`src/rtl/instruction_decoder.sv`:
```
// -----------------------------------------------------------------------------
// InstructionDecoder
//
// Purpose:
//    Single-slot decode stage between instruction fetch and the next pipeline
//    stage. A fetched word is captured with a one-cycle acknowledge, decoded
//    into an operation class, register fields and an extended immediate, and
//    then held valid until the next stage consumes it. The block also keeps
//    statistics counters for decoded and illegal instructions.
//
// Ports:
//    clk            - system clock, all state changes on the rising edge
//    reset          - synchronous, active-high reset
//    DIR            - fetch stage has an instruction word ready
//    data_in        - fetched 32-bit instruction word, valid while DIR=1
//    ack_prev       - one-cycle capture acknowledge back to the fetch stage
//    DOR            - decoded fields are valid for the next stage
//    ack_from_next  - next stage has consumed the decoded fields
//    op_class       - 0 NOP, 1 ALU-reg, 2 ALU-imm, 3 LOAD, 4 STORE,
//                     5 BRANCH, 6 JUMP, 7 ILLEGAL
//    rd/rs1/rs2     - raw register fields [25:21], [20:16], [15:11]
//    imm            - extended immediate
//    illegal        - opcode is undefined
//    decoded_count  - wrapping count of decoded instructions
//    illegal_count  - saturating count of illegal instructions
// -----------------------------------------------------------------------------
module instruction_decoder #(
    parameter int COUNT_WIDTH = 16
) (
    input  logic                   clk,
    input  logic                   reset,
    input  logic                   DIR,
    input  logic [31:0]            data_in,
    output logic                   ack_prev,
    output logic                   DOR,
    input  logic                   ack_from_next,
    output logic [2:0]             op_class,
    output logic [4:0]             rd,
    output logic [4:0]             rs1,
    output logic [4:0]             rs2,
    output logic [31:0]            imm,
    output logic                   illegal,
    output logic [COUNT_WIDTH-1:0] decoded_count,
    output logic [7:0]             illegal_count
);

    typedef enum logic [1:0] {
        IDLE      = 2'd0,
        DECODE    = 2'd1,
        WAIT_NEXT = 2'd2
    } stateT;

    localparam logic [2:0] CLASS_NOP     = 3'd0;
    localparam logic [2:0] CLASS_ALU_REG = 3'd1;
    localparam logic [2:0] CLASS_ALU_IMM = 3'd2;
    localparam logic [2:0] CLASS_LOAD    = 3'd3;
    localparam logic [2:0] CLASS_STORE   = 3'd4;
    localparam logic [2:0] CLASS_BRANCH  = 3'd5;
    localparam logic [2:0] CLASS_JUMP    = 3'd6;
    localparam logic [2:0] CLASS_ILLEGAL = 3'd7;

    stateT                  state_q;
    logic [31:0]            wordReg_q;
    logic                   ackPrev_q;
    logic                   dor_q;
    logic [2:0]             opClass_q;
    logic [4:0]             rd_q;
    logic [4:0]             rs1_q;
    logic [4:0]             rs2_q;
    logic [31:0]            imm_q;
    logic                   illegal_q;
    logic [COUNT_WIDTH-1:0] decodedCount_q;
    logic [7:0]             illegalCount_q;

    logic [5:0]             opcode;
    logic [31:0]            immSext;
    logic [2:0]             opClass_d;
    logic [31:0]            imm_d;
    logic                   illegal_d;

    // Combinational decode of the latched word; results are only registered
    // into the outputs while in DECODE, so the outputs stay frozen otherwise.
    assign opcode  = wordReg_q[31:26];
    assign immSext = {{16{wordReg_q[15]}}, wordReg_q[15:0]};

    always_comb begin
        opClass_d = CLASS_ILLEGAL;
        imm_d     = 32'd0;
        illegal_d = 1'b0;
        if (opcode == 6'h00) begin
            opClass_d = CLASS_NOP;
        end else if (opcode <= 6'h0F) begin
            opClass_d = CLASS_ALU_REG;
        end else if (opcode <= 6'h17) begin
            opClass_d = CLASS_ALU_IMM;
            imm_d     = immSext;
        end else if (opcode == 6'h18) begin
            opClass_d = CLASS_LOAD;
            imm_d     = immSext;
        end else if (opcode == 6'h19) begin
            opClass_d = CLASS_STORE;
            imm_d     = immSext;
        end else if (opcode <= 6'h1D) begin
            opClass_d = CLASS_BRANCH;
            imm_d     = immSext;
        end else if (opcode == 6'h1E) begin
            opClass_d = CLASS_JUMP;
            imm_d     = {6'b0, wordReg_q[25:0]};
        end else begin
            opClass_d = CLASS_ILLEGAL;
            illegal_d = 1'b1;
        end
    end

    // Handshake FSM with registered outputs. DIR is only looked at in IDLE,
    // so a request arriving while a word is in flight waits until the FSM has
    // spent at least one cycle back in IDLE (one-deep backpressure). DOR goes
    // high on the edge that leaves DECODE, so the next stage first samples it
    // two edges after the capture.
    always_ff @(posedge clk) begin
        if (reset) begin
            state_q        <= IDLE;
            wordReg_q      <= 32'd0;
            ackPrev_q      <= 1'b0;
            dor_q          <= 1'b0;
            opClass_q      <= 3'd0;
            rd_q           <= 5'd0;
            rs1_q          <= 5'd0;
            rs2_q          <= 5'd0;
            imm_q          <= 32'd0;
            illegal_q      <= 1'b0;
            decodedCount_q <= '0;
            illegalCount_q <= 8'd0;
        end else begin
            case (state_q)
                IDLE: begin
                    dor_q <= 1'b0;
                    if (DIR) begin
                        wordReg_q <= data_in;
                        ackPrev_q <= 1'b1;
                        state_q   <= DECODE;
                    end else begin
                        ackPrev_q <= 1'b0;
                    end
                end
                DECODE: begin
                    ackPrev_q      <= 1'b0;
                    dor_q          <= 1'b1;
                    opClass_q      <= opClass_d;
                    rd_q           <= wordReg_q[25:21];
                    rs1_q          <= wordReg_q[20:16];
                    rs2_q          <= wordReg_q[15:11];
                    imm_q          <= imm_d;
                    illegal_q      <= illegal_d;
                    decodedCount_q <= decodedCount_q + COUNT_WIDTH'(1);
                    if (illegal_d && (illegalCount_q != 8'hFF)) begin
                        illegalCount_q <= illegalCount_q + 8'd1;
                    end
                    state_q        <= WAIT_NEXT;
                end
                WAIT_NEXT: begin
                    ackPrev_q <= 1'b0;
                    if (ack_from_next) begin
                        dor_q   <= 1'b0;
                        state_q <= IDLE;
                    end
                end
                default: begin
                    ackPrev_q <= 1'b0;
                    dor_q     <= 1'b0;
                    state_q   <= IDLE;
                end
            endcase
        end
    end

    assign ack_prev      = ackPrev_q;
    assign DOR           = dor_q;
    assign op_class      = opClass_q;
    assign rd            = rd_q;
    assign rs1           = rs1_q;
    assign rs2           = rs2_q;
    assign imm           = imm_q;
    assign illegal       = illegal_q;
    assign decoded_count = decodedCount_q;
    assign illegal_count = illegalCount_q;

endmodule
```
`config.mk`:
```
export PLATFORM = asap7
export DESIGN_NAME = instruction_decoder
export DESIGN_NICKNAME = d
export VERILOG_FILES = /design/src/rtl/instruction_decoder.sv
export SDC_FILE = /design/constraint.sdc
export NUM_CORES = 1
export LEC_CHECK = 0
export BUFFER_PORTS_ARGS = -buffer_cell BUFx4_ASAP7_75t_R
export CAP_MARGIN = 15
export CORE_MARGIN = 3
export CORE_UTILIZATION = 60
export CORNER = TC
export DETAILED_ROUTE_END_ITERATION = 16
export PLACE_DENSITY = 0.85
export SKIP_LAST_GASP = 1
export SYNTH_ARGS = -nofsm -noshare
export SYNTH_HDL_FRONTEND = slang
export SYNTH_SLANG_ARGS = --single-unit
```
`constraint.sdc`:
```
# times in ps, capacitances in fF
create_clock -name clk -period 396 [get_ports clk]
set_clock_uncertainty 10 [all_clocks]
set_input_delay 39.6 -clock clk [delete_from_list [all_inputs] [get_ports clk]]
set_output_delay 39.6 -clock clk [all_outputs]
set_load 5 [all_outputs]
```
==> flow_metrics.py, run 1 <==
metrics = {
    "floorplan": {
        "die_y_um": 16.76,
        "dieArea_um2": 280.9,
        "io-pin-count": 113,
        "die_width_um": 16.76,
        "core_um2": 109.7,
        "rows": 38,
        "initial_utilization_pct": 63.32,
    },
    "critical_path": {
        "required_ps": 441,
        "rr_startpoint": "state_q[1]",
        "critical_path.endpoint": "wordReg_q[1]",
        "crit_type": "flip-flop to flip-flop",
        "crit_path_start_kind": "flip-flop",
        "cp_max_fo": 66,
        "cp-startpoint": "state_q[1]",
        "cp.arrival_ps": 390,
        "worstReg2RegEnd": "wordReg_q[1]",
        "end_kind": "flip-flop",
        "rr_worst_depth": 5,
        "rrSetupSlack_ps": 51,
    },
    "finish": {
        "final_cell_mix": "121 x BUFx4, 106 x DFFHQNx1, 94 x INVx1",
        "drive_above_1_share_pct": 42.92,
        "fill_cells": 517,
        "nets": 681,
        "final_common_cell": "BUFx4",
        "fin_util_pct": 77.25,
        "layout.cells.non_filler": 726,
        "syn2layout_area_growth_pct": 22.00,
        "fin_area_um2": 84.74,
        "n_antenna_cell": 0,
    },
    "sta": {
        "drv_slew": 0,
        "fin_crit_sh_pct": 87.19,
        "fin_setup_tns_ps": 0,
        "worst_pin_slew_ps": 159.5,
        "hold_viol": 0,
        "clock.fmax_mhz": 2896,
        "final-setup-viol-count": 0,
        "rsz0062_at_grt": "false",
        "fin_crit_ps": 345.3,
        "slew-limit-headroom_pct": 50.16,
    },
    "route": {
        "first_pass_iters": 4,
        "drtIter0Drc": 155,
        "wl_m3_um": 773,
        "viasPerCell": 6.950,
        "num_vias": 5046,
        "dr_wl_m4_um": 227,
        "m2_length_um": 517,
        "routedWlPerCell_um": 2.220,
        "totalWireLength_um": 1612,
        "antenna_left": 0,
        "route.detailed.drc": 0,
    },
    "logic_synthesis": {
        "synth-seq-cells": 106,
        "synthDistinctLibCells": 32,
        "synth_top_area_share_pct": 44.50,
        "synth_cells": 524,
        "yosysWarnings": 1,
        "syn_area_um2": 69.46,
        "yosys.area.top_type": "DFFHQNx1",
        "seq_area_frac_synth_pct": 44.50,
        "syn_area_per_cell_um2": 0.1326,
        "synth_fp_nets": 560,
        "synthTopCellsByArea": "DFFHQNx1 45%, OA211x2 8.6%, NAND2x1 6.4%, INVx1 6.0%, BUFx2 3.3%",
    },
    "placement": {
        "placed_cells": 676,
        "port_buffers": 112,
        "hpwl_um": 1200,
        "gp_congestion": 0.5425,
        "post_dp_cell_area_um2": 80.42,
    },
    "clocking": {
        "cts_buffers": 9,
        "ctsRootBufferMaster": "BUFx4",
        "cts_buffer_depth": 2,
        "clkTransAtPathRegs_ps": 32,
        "cts_tree": "done",
        "ctsHtreeMaxLevel": 3,
        "cts_sinks": 106,
        "clkLatencyLatePin_ps": 69,
    },
    "global_routing": {
        "grt_pass1_vias": 4830,
        "grt_util_all_layers_pct": 6.821,
        "overflow": 0,
        "grt_first_pass_wirelength_um": 2498,
        "grt_start_max_net_pins": 67,
    },
    "power_and_ir_drop": {
        "power_mw": 0.6296,
        "power_density_nw_per_um2": 7430,
        "p_leak_nw": 82.19,
        "peakVddDrop_mv": 4.739,
    },
    "run_status": {
        "status": "completed",
    },
    "worst_hold_path": {
        "hold_path.startpoint": "ack_from_next",
        "hold_path_class": "input port to flip-flop",
    },
    "flow_run": {
        "maxCapViolations": 0,
    },
}
-- stage by stage --
step	hold slack, ps	worst slack [ps]
finish	7.025	50.74
global route	3.140	55.06
CTS	0.02282	68.65
detailed placement	48.86	77.08
global placement	47.25	86.94
floorplan	44.21	128.9
-- Yosys cell counts --
library cell	count
AO21x2	2
AO31x2	1
OA21x2	10
AO22x1	5
AOI211x1	3
OA31x2	4
DFFHQNx1	106
AND2x2	13
NAND2x1	51
OAI21x1	7
AND3x1	9
NOR3x1	1
NAND3x1	1
OR5x1	4
AND5x1	11
AOI21x1	6
OA211x2	51
BUFx6f	2
AO211x2	1
XNOR2x2	3
INVx1	95
AOI221x1	8
AND4x1	3
AO22x2	10
AO21x1	18
OR2x2	8
NOR2x1	11
BUFx3	6
OR3x1	20
OR4x1	13
BUFx2	31
AND2x4	10
-- cell families (layout without fill, tap and decap cells) --
kind of cell	count (synthesis)	after routing	synth area share, %
compound gates	126	126	22.86
simple gates	155	155	21.54
buf+inv	134	260	10.41
flops	106	106	44.50
xor+xnor	3	3	0.6927
-- how the worst min path moves through the flow --
stage          slack, ps          endpoint  depth (start not counted)
2_1_floorplan         44        state_q[1]                          2
3_3_place_gp          47  illegal_count[7]                          1
3_5_place_dp          49  illegal_count[7]                          1
4_1_cts             0.02  illegal_count[7]                          2
5_1_grt                3        state_q[1]                          4
6_report               7        state_q[1]                          4
-- where the power goes --
group,internal (mW),switching [mW]
clock,0.0593,0.109
combinational,0.0525,0.0569
sequential,0.337,0.0149
total,0.449,0.181
-- metal layers --
metal / track usage, % / part of all wire [%] / up-vias
M7: 0 / 0 / -
M2: 12.23 / 32 / 2642
M5: 2.339 / 5.8 / 0
M4: 5.132 / 14 / 96
M3: 13.70 / 48 / 300
M1: - / - / 2008
M6: 0 / 0 / 0
-- sequential cells by signal, indices dropped and copies added, names as in the netlist --
signal / cells
rs1: 5
illegal: 1
DOR: 1
rd: 5
rs2: 5
imm: 27
op_class: 3
wordReg_q: 32
decoded_count: 16
illegal_count: 8
ack_prev: 1
state_q: 2
-- critical path, cell delays in order, from the launching register on --
cell	delay, ps
DFFHQNx1	93
INVx1	46
OR3x1	41
BUFx6f	33
NAND2x1	32
OA211x2	32
-- repair_timing --
| action | CTS | global route |
|---|---|---|
| resized for setup | 0 | 0 |
| hold buffers | 33 | 1 |
| setup buffers | 0 | 0 |
| endpoints found under the hold margin | 33 | 3 |
-- cell type report --
class | count | area (um2) | share of cell area (%)
Inverter | 95 | 4.170 | 4.921
Sequential cell | 106 | 30.91 | 36.48
Multi-Input combinational cell | 284 | 31.32 | 36.96
Timing Repair Buffer | 149 | 14.29 | 16.86
Clock inverter | 4 | 0.6124 | 0.7226
Tap cell | 76 | 2.216 | 2.615
Clock buffer | 12 | 1.225 | 1.445
Power figures use the tool's default switching activity.
==> run 2: changes to the inputs <==
--- a/config.mk
+++ b/config.mk
@@ -5,11 +5,13 @@
 export SDC_FILE = /design/constraint.sdc
 export NUM_CORES = 1
 export LEC_CHECK = 0
+export ABC_AREA = 1
 export BUFFER_PORTS_ARGS = -buffer_cell BUFx4_ASAP7_75t_R
 export CAP_MARGIN = 15
 export CORE_MARGIN = 3
 export CORE_UTILIZATION = 60
 export CORNER = TC
+export CTS_CLUSTER_DIAMETER = 8
 export DETAILED_ROUTE_END_ITERATION = 16
 export PLACE_DENSITY = 0.85
 export SKIP_LAST_GASP = 1
==> flow_metrics.py, run 2 <==
metrics = {
    "floorplan": {
        "io-pin-count": 113,
        "initial_utilization_pct": 63.22,
        "core_um2": 115.4,
        "dieArea_um2": 290.0,
        "rows": 39,
        "die_width_um": 17.03,
        "die_y_um": 17.03,
    },
    "global_routing": {
        "grt_util_all_layers_pct": 6.653,
        "grt_pass1_vias": 4845,
        "grt_first_pass_wirelength_um": 2466,
        "overflow": 0,
        "grt_start_max_net_pins": 41,
    },
    "sta": {
        "clock.fmax_mhz": 3107,
        "rsz0062_at_grt": "false",
        "fin_setup_tns_ps": 0,
        "slew-limit-headroom_pct": 46.42,
        "fin_crit_ps": 321.9,
        "drv_slew": 0,
        "worst_pin_slew_ps": 171.4,
        "hold_viol": 0,
        "fin_ws_ps": 74.11,
        "fin_crit_sh_pct": 81.29,
        "final-setup-viol-count": 0,
    },
    "placement": {
        "hpwl_um": 1242,
        "place_ws_ps": 83.98,
        "gp_congestion": 0.5512,
        "port_buffers": 112,
    },
    "critical_path": {
        "critPathSlowestCell": "DFFHQNx1",
        "cp_cell_sequence": "AND3x2 > INVx2 > NAND2x1 > OA211x2",
        "end_kind": "flip-flop",
        "required_ps": 440,
        "critical_path.max_stage_delay_ps": 77,
        "crit_type": "flip-flop to flip-flop",
        "cp_max_fo": 40,
        "crit_path_start_kind": "flip-flop",
        "cp.arrival_ps": 366,
    },
    "route": {
        "routedWlPerCell_um": 2.040,
        "dr_wl_m4_um": 217,
        "num_vias": 5155,
        "wl_m3_um": 729,
        "first_pass_iters": 3,
        "m2_length_um": 546,
        "viasPerCell": 6.584,
        "totalWireLength_um": 1597,
        "drtIter0Drc": 146,
        "antenna_left": 0,
        "route.detailed.drc": 0,
    },
    "logic_synthesis": {
        "yosys.area.top_type": "DFFHQNx1",
        "synthDistinctLibCells": 29,
        "yosysWarnings": 1,
        "synth_commonest_cells": "106 x DFFHQNx1, 96 x INVx1, 59 x NAND2x1",
        "seq_area_frac_synth_pct": 42.36,
        "synth_top_area_share_pct": 42.36,
        "synth_fp_nets": 611,
        "syn_area_per_cell_um2": 0.1269,
        "synth-seq-cells": 106,
        "syn_area_um2": 72.97,
        "async_reset_ff_share_pct": 0,
        "synth_cells": 575,
        "synth_most_common_cell": "DFFHQNx1",
        "ys.flop_type": "DFFHQNx1",
        "synthTopCellsByArea": "DFFHQNx1 42%, OA21x2 8.0%, NAND2x1 7.1%, AOI21x1 6.6%, INVx1 5.8%",
    },
    "finish": {
        "final_cell_mix": "121 x BUFx4, 106 x DFFHQNx1, 94 x INVx1",
        "final_common_cell": "BUFx4",
        "syn2layout_area_growth_pct": 21.84,
        "nets": 738,
        "multi_input_area_um2": 34.72,
        "fill_cells": 575,
        "drive_above_1_share_pct": 40.14,
        "largest_reg_flops": 32,
        "n_antenna_cell": 0,
        "top_register": "wordReg_q",
        "register_area_um2": 30.91,
    },
    "power_and_ir_drop": {
        "power_density_nw_per_um2": 7421,
        "peakVddDrop_mv": 4.415,
        "seqPwrFrac_pct": 52.6,
        "p_switching_mw": 0.1732,
        "internal-power_mw": 0.4866,
        "combPwrFrac_pct": 18.2,
        "clockPowerShare_pct": 29.3,
        "switching_share_pct": 26.25,
        "p_leak_nw": 85.52,
    },
    "clocking": {
        "cts_buffer_depth": 2,
        "ctsRootBufferMaster": "BUFx4",
        "clkTransAtPathRegs_ps": 28,
        "cts_sinks": 106,
        "ctsResizeCount": 0,
        "cts_tree": "done",
        "clkLatencyLatePin_ps": 67,
        "cts_buffers": 9,
        "ctsHtreeMaxLevel": 3,
    },
    "run_status": {
        "status": "completed",
    },
    "worst_hold_path": {
        "hold_path_class": "input port to flip-flop",
    },
    "flow_run": {
        "maxCapViolations": 0,
    },
}
run 2: cell count changes in the layout (fill, tap and decap cells not counted), moves of 9 or more:
cell | before | now
AO22x2 | 10 | 0
NOR2x1 | 11 | 42
OA21x2 | 10 | 57
AND5x1 | 11 | 0
AND2x4 | 10 | 0
NAND3x1 | 1 | 10
AOI21x1 | 6 | 41
OR4x1 | 13 | 0
OAI21x1 | 7 | 20
OA211x2 | 51 | 24
run 2: power by group through the flow:
stage / Clock, mW / Sequential (mW) / Combinational, mW
after floorplan: 0 / 0.359 / 0.0875
after global placement: 0 / 0.361 / 0.113
after detailed placement: 0 / 0.361 / 0.115
after CTS: 0.195 / 0.347 / 0.120
after global routing: 0.203 / 0.348 / 0.125
final: 0.193 / 0.347 / 0.120
run 2: stage by stage:
step | std cells | power, mW | hold WS (ps) | area (um2) | util [%]
finish | 783 | 0.6598 | 7.544 | 88.91 | 77.02
global route | 783 | 0.6761 | 2.404 | 88.91 | 77.02
CTS | 783 | 0.6620 | 4.996 | 88.91 | 77.02
detailed placement | 736 | 0.4752 | 54.65 | 84.55 | 73.25
global placement | 736 | 0.4738 | 53.25 | 84.55 | 73.25
floorplan | 575 | 0.4467 | 40.44 | 72.97 | -
run 2: cell families after synthesis:
group                     Yosys count  share of synthesized area [%]
xor gates and xnor gates            5                          1.099
buffers and inverters             136                          10.07
AOI/OAI and AO/OA                 167                          24.80
DFF                               106                          42.36
and+or+nand+nor                   161                          21.68
run 2: repair_timing:
action | in CTS | in global routing
hold buffers | 33 | 0
setup buffers | 0 | 0
endpoints found under the hold margin | 33 | 0
run 2: worst paths after layout:
path                     from          endpoint  slack (ps)  depth (start not counted)
min               data_in[28]     wordReg_q[28]           8                          3
max                state_q[1]      wordReg_q[8]          74                          4
max reg2reg        state_q[1]      wordReg_q[8]          74                          4
min reg2reg  illegal_count[7]  illegal_count[7]          53                          1
run 2: layer usage:
metal | GRT usage [%] | part of all wire (%)
M7 | 0 | 0
M2 | 13.00 | 34
M4 | 4.050 | 14
M6 | 0 | 0
M3 | 12.66 | 46
M5 | 2.994 | 6.4
run 2: final cells by class:
class	instances	share of cell area (%)
timing repair buffer	152	16.32
multi-input combinational	333	39.05
clock buffer	14	2.197
tap	78	2.558
sequential	106	34.77
inverter	100	5.116
run 2: critical path, delay by kind of cell, from the launching register on:
family | cells | cell delay (ps)
AOI/OAI and AO/OA | 1 | 32
and+or+nand+nor | 2 | 99
DFF | 1 | 77
buffers and inverters | 1 | 73
==> run 3: changes to the inputs <==
--- a/config.mk
+++ b/config.mk
@@ -9,11 +9,11 @@
 export BUFFER_PORTS_ARGS = -buffer_cell BUFx4_ASAP7_75t_R
 export CAP_MARGIN = 15
 export CORE_MARGIN = 3
-export CORE_UTILIZATION = 60
+export CORE_UTILIZATION = 51
 export CORNER = TC
 export CTS_CLUSTER_DIAMETER = 8
 export DETAILED_ROUTE_END_ITERATION = 16
-export PLACE_DENSITY = 0.85
+export PLACE_DENSITY = 0.77
 export SKIP_LAST_GASP = 1
 export SYNTH_ARGS = -nofsm -noshare
 export SYNTH_HDL_FRONTEND = slang
==> constraint.sdc (replaced) <==
# times in ps, capacitances in fF
create_clock -name clk -period 290 [get_ports clk]
set_clock_uncertainty 10 [all_clocks]
set_input_delay 29 -clock clk [delete_from_list [all_inputs] [get_ports clk]]
set_output_delay 29 -clock clk [all_outputs]
set_load 5 [all_outputs]
==> flow_metrics.py, run 3 (same netlist as run 2, synthesis figures left out) <==
metrics = {
    "run_status": {
        "status": "completed",
    },
    "power_and_ir_drop": {
        "p_leak_nw": 88.07,
        "power_density_nw_per_um2": 9827,
        "peakVddDrop_mv": 3.544,
    },
    "clocking": {
        "clkTransAtPathRegs_ps": 30,
        "cts_buffers": 9,
        "cts_tree": "done",
        "clkLatencyLatePin_ps": 68,
        "ctsHtreeMaxLevel": 3,
        "cts_sinks": 106,
        "cts_buffer_depth": 2,
        "ctsRootBufferMaster": "BUFx4",
    },
    "finish": {
        "drive_above_1_share_pct": 42.72,
        "syn2layout_area_growth_pct": 25.27,
        "top_register": "wordReg_q",
        "final_common_cell": "BUFx4",
        "n_antenna_cell": 0,
        "largest_reg_flops": 32,
        "fill_cells": 716,
        "final_cell_mix": "121 x BUFx4, 106 x DFFHQNx1, 94 x INVx1",
        "fin_util_pct": 65.98,
        "nets": 766,
    },
    "worst_hold_path": {
        "hold_path_class": "input port to flip-flop",
    },
    "global_routing": {
        "grt_first_pass_wirelength_um": 2530,
        "grt_start_max_net_pins": 38,
        "overflow": 0,
        "grt_util_all_layers_pct": 6.140,
        "grt_pass1_vias": 4896,
    },
    "placement": {
        "port_buffers": 112,
        "hpwl_um": 1288,
        "gp_congestion": 0.5395,
    },
    "critical_path": {
        "cpMostUsedCell": "AOI21x1",
        "required_ps": 340,
        "crit_path_start_kind": "flip-flop",
        "cp_cell_sequence": "NOR2x2 > AOI21x1 > NOR3x2 > BUFx3 > NAND3x1 > AOI21x1",
        "end_kind": "flip-flop",
        "critical_path.max_stage_delay_ps": 75,
        "cp_max_fo": 8,
        "critPathSlowestCell": "DFFHQNx1",
        "cp.arrival_ps": 330,
        "crit_type": "flip-flop to flip-flop",
    },
    "flow_run": {
        "maxCapViolations": 0,
    },
    "floorplan": {
        "io-pin-count": 113,
        "die_width_um": 17.96,
        "rows": 43,
        "core_um2": 138.6,
        "die_y_um": 17.96,
        "dieArea_um2": 322.6,
        "initial_utilization_pct": 52.67,
    },
    "sta": {
        "clock.fmax_mhz": 3578,
        "whs_ps": 4.374,
        "fin_crit_sh_pct": 96.38,
        "drv_slew": 0,
        "rsz0062_at_grt": "true",
        "fin_crit_ps": 279.5,
        "hold_viol": 0,
        "final-setup-viol-count": 0,
        "worst_pin_slew_ps": 157.1,
        "slew-limit-headroom_pct": 50.91,
    },
    "route": {
        "viasPerCell": 6.269,
        "antenna_left": 0,
        "totalWireLength_um": 1644,
        "route.detailed.drc": 0,
        "routedWlPerCell_um": 2.002,
        "first_pass_iters": 4,
        "drtIter0Drc": 107,
        "num_vias": 5147,
    },
}
## run 3: cell types whose count changed in the layout (fill, tap and decap cells not counted)
cell    delta
BUFx24     -1
BUFx3      +8
NOR2x2     +1
NOR2x1     -1
BUFx2     +20
BUFx6f     +2
BUFx10     +1
## run 3: area by class of cell
cell class              count  area (um2)  share of cell area [%]
clock buffers              16       1.866                   2.041
inverters                 100       4.549                   4.976
multi-input cells         333       34.77                   38.04
flip-flops and latches    106       30.91                   33.81
well taps                  86       2.508                   2.743
repair buffers            180       16.81                   18.39
## run 3: worst paths after layout
check	start	endpoint	slack, ps	cells past startpoint
worst min register to register	imm[30]	imm[30]	51	1
worst max-delay path	wordReg_q[30]	illegal_count[0]	10	6
worst min-delay path	data_in[20]	wordReg_q[20]	4	3
worst max register to register	wordReg_q[30]	illegal_count[0]	10	6
## run 3: repair_timing
item	4_1_cts	5_1_grt
setup buffers	0	0
endpoints found under the hold margin	34	2
hold buffers	49	2
setup endpoints to repair	0	11
gates resized for setup	0	1
## run 3: worst max-delay path, delay by kind of cell, from the launching register on
kind / cells / cell delay (ps)
buffers and inverters: 1 / 39
flip-flops: 1 / 75
AND/OR/NAND/NOR: 3 / 86
AO/OA/AOI/OAI: 2 / 61
## run 3: per-stage QoR
step | cell area (um2) | TNS [ps] | cells | total power [mW] | worst slack (ps)
2_1_floorplan | 72.97 | 0 | 575 | 0.6100 | 32.77
3_3_place_gp | 85.77 | 0 | 754 | 0.6527 | 19.68
3_5_place_dp | 85.77 | 0 | 754 | 0.6543 | 10.76
4_1_cts | 91.21 | 0 | 819 | 0.9009 | 2.895
5_1_grt | 91.42 | -0.6732 | 821 | 0.9224 | -0.6732
6_report | 91.42 | 0 | 821 | 0.8984 | 10.50
## run 3: layer usage
metal | GRT usage [%] | up-vias | routed length [um] | share of wire (%)
M5 | 2.496 | 0 | 87 | 5.3
M7 | 0 | - | 0 | 0
M2 | 12.19 | 2685 | 603 | 37
M4 | 3.898 | 73 | 207 | 13
M1 | - | 2134 | - | -
M3 | 11.56 | 255 | 745 | 45
M6 | 0 | 0 | 0 | 0
## run 3: power by group
part	switching (mW)	leakage, nW	internal, mW	total, mW
combinational	0.0900	62.2	0.0826	0.173
sequential	0.0141	23.6	0.460	0.474
clock	0.136	2.34	0.116	0.252
total	0.240	88.1	0.658	0.898
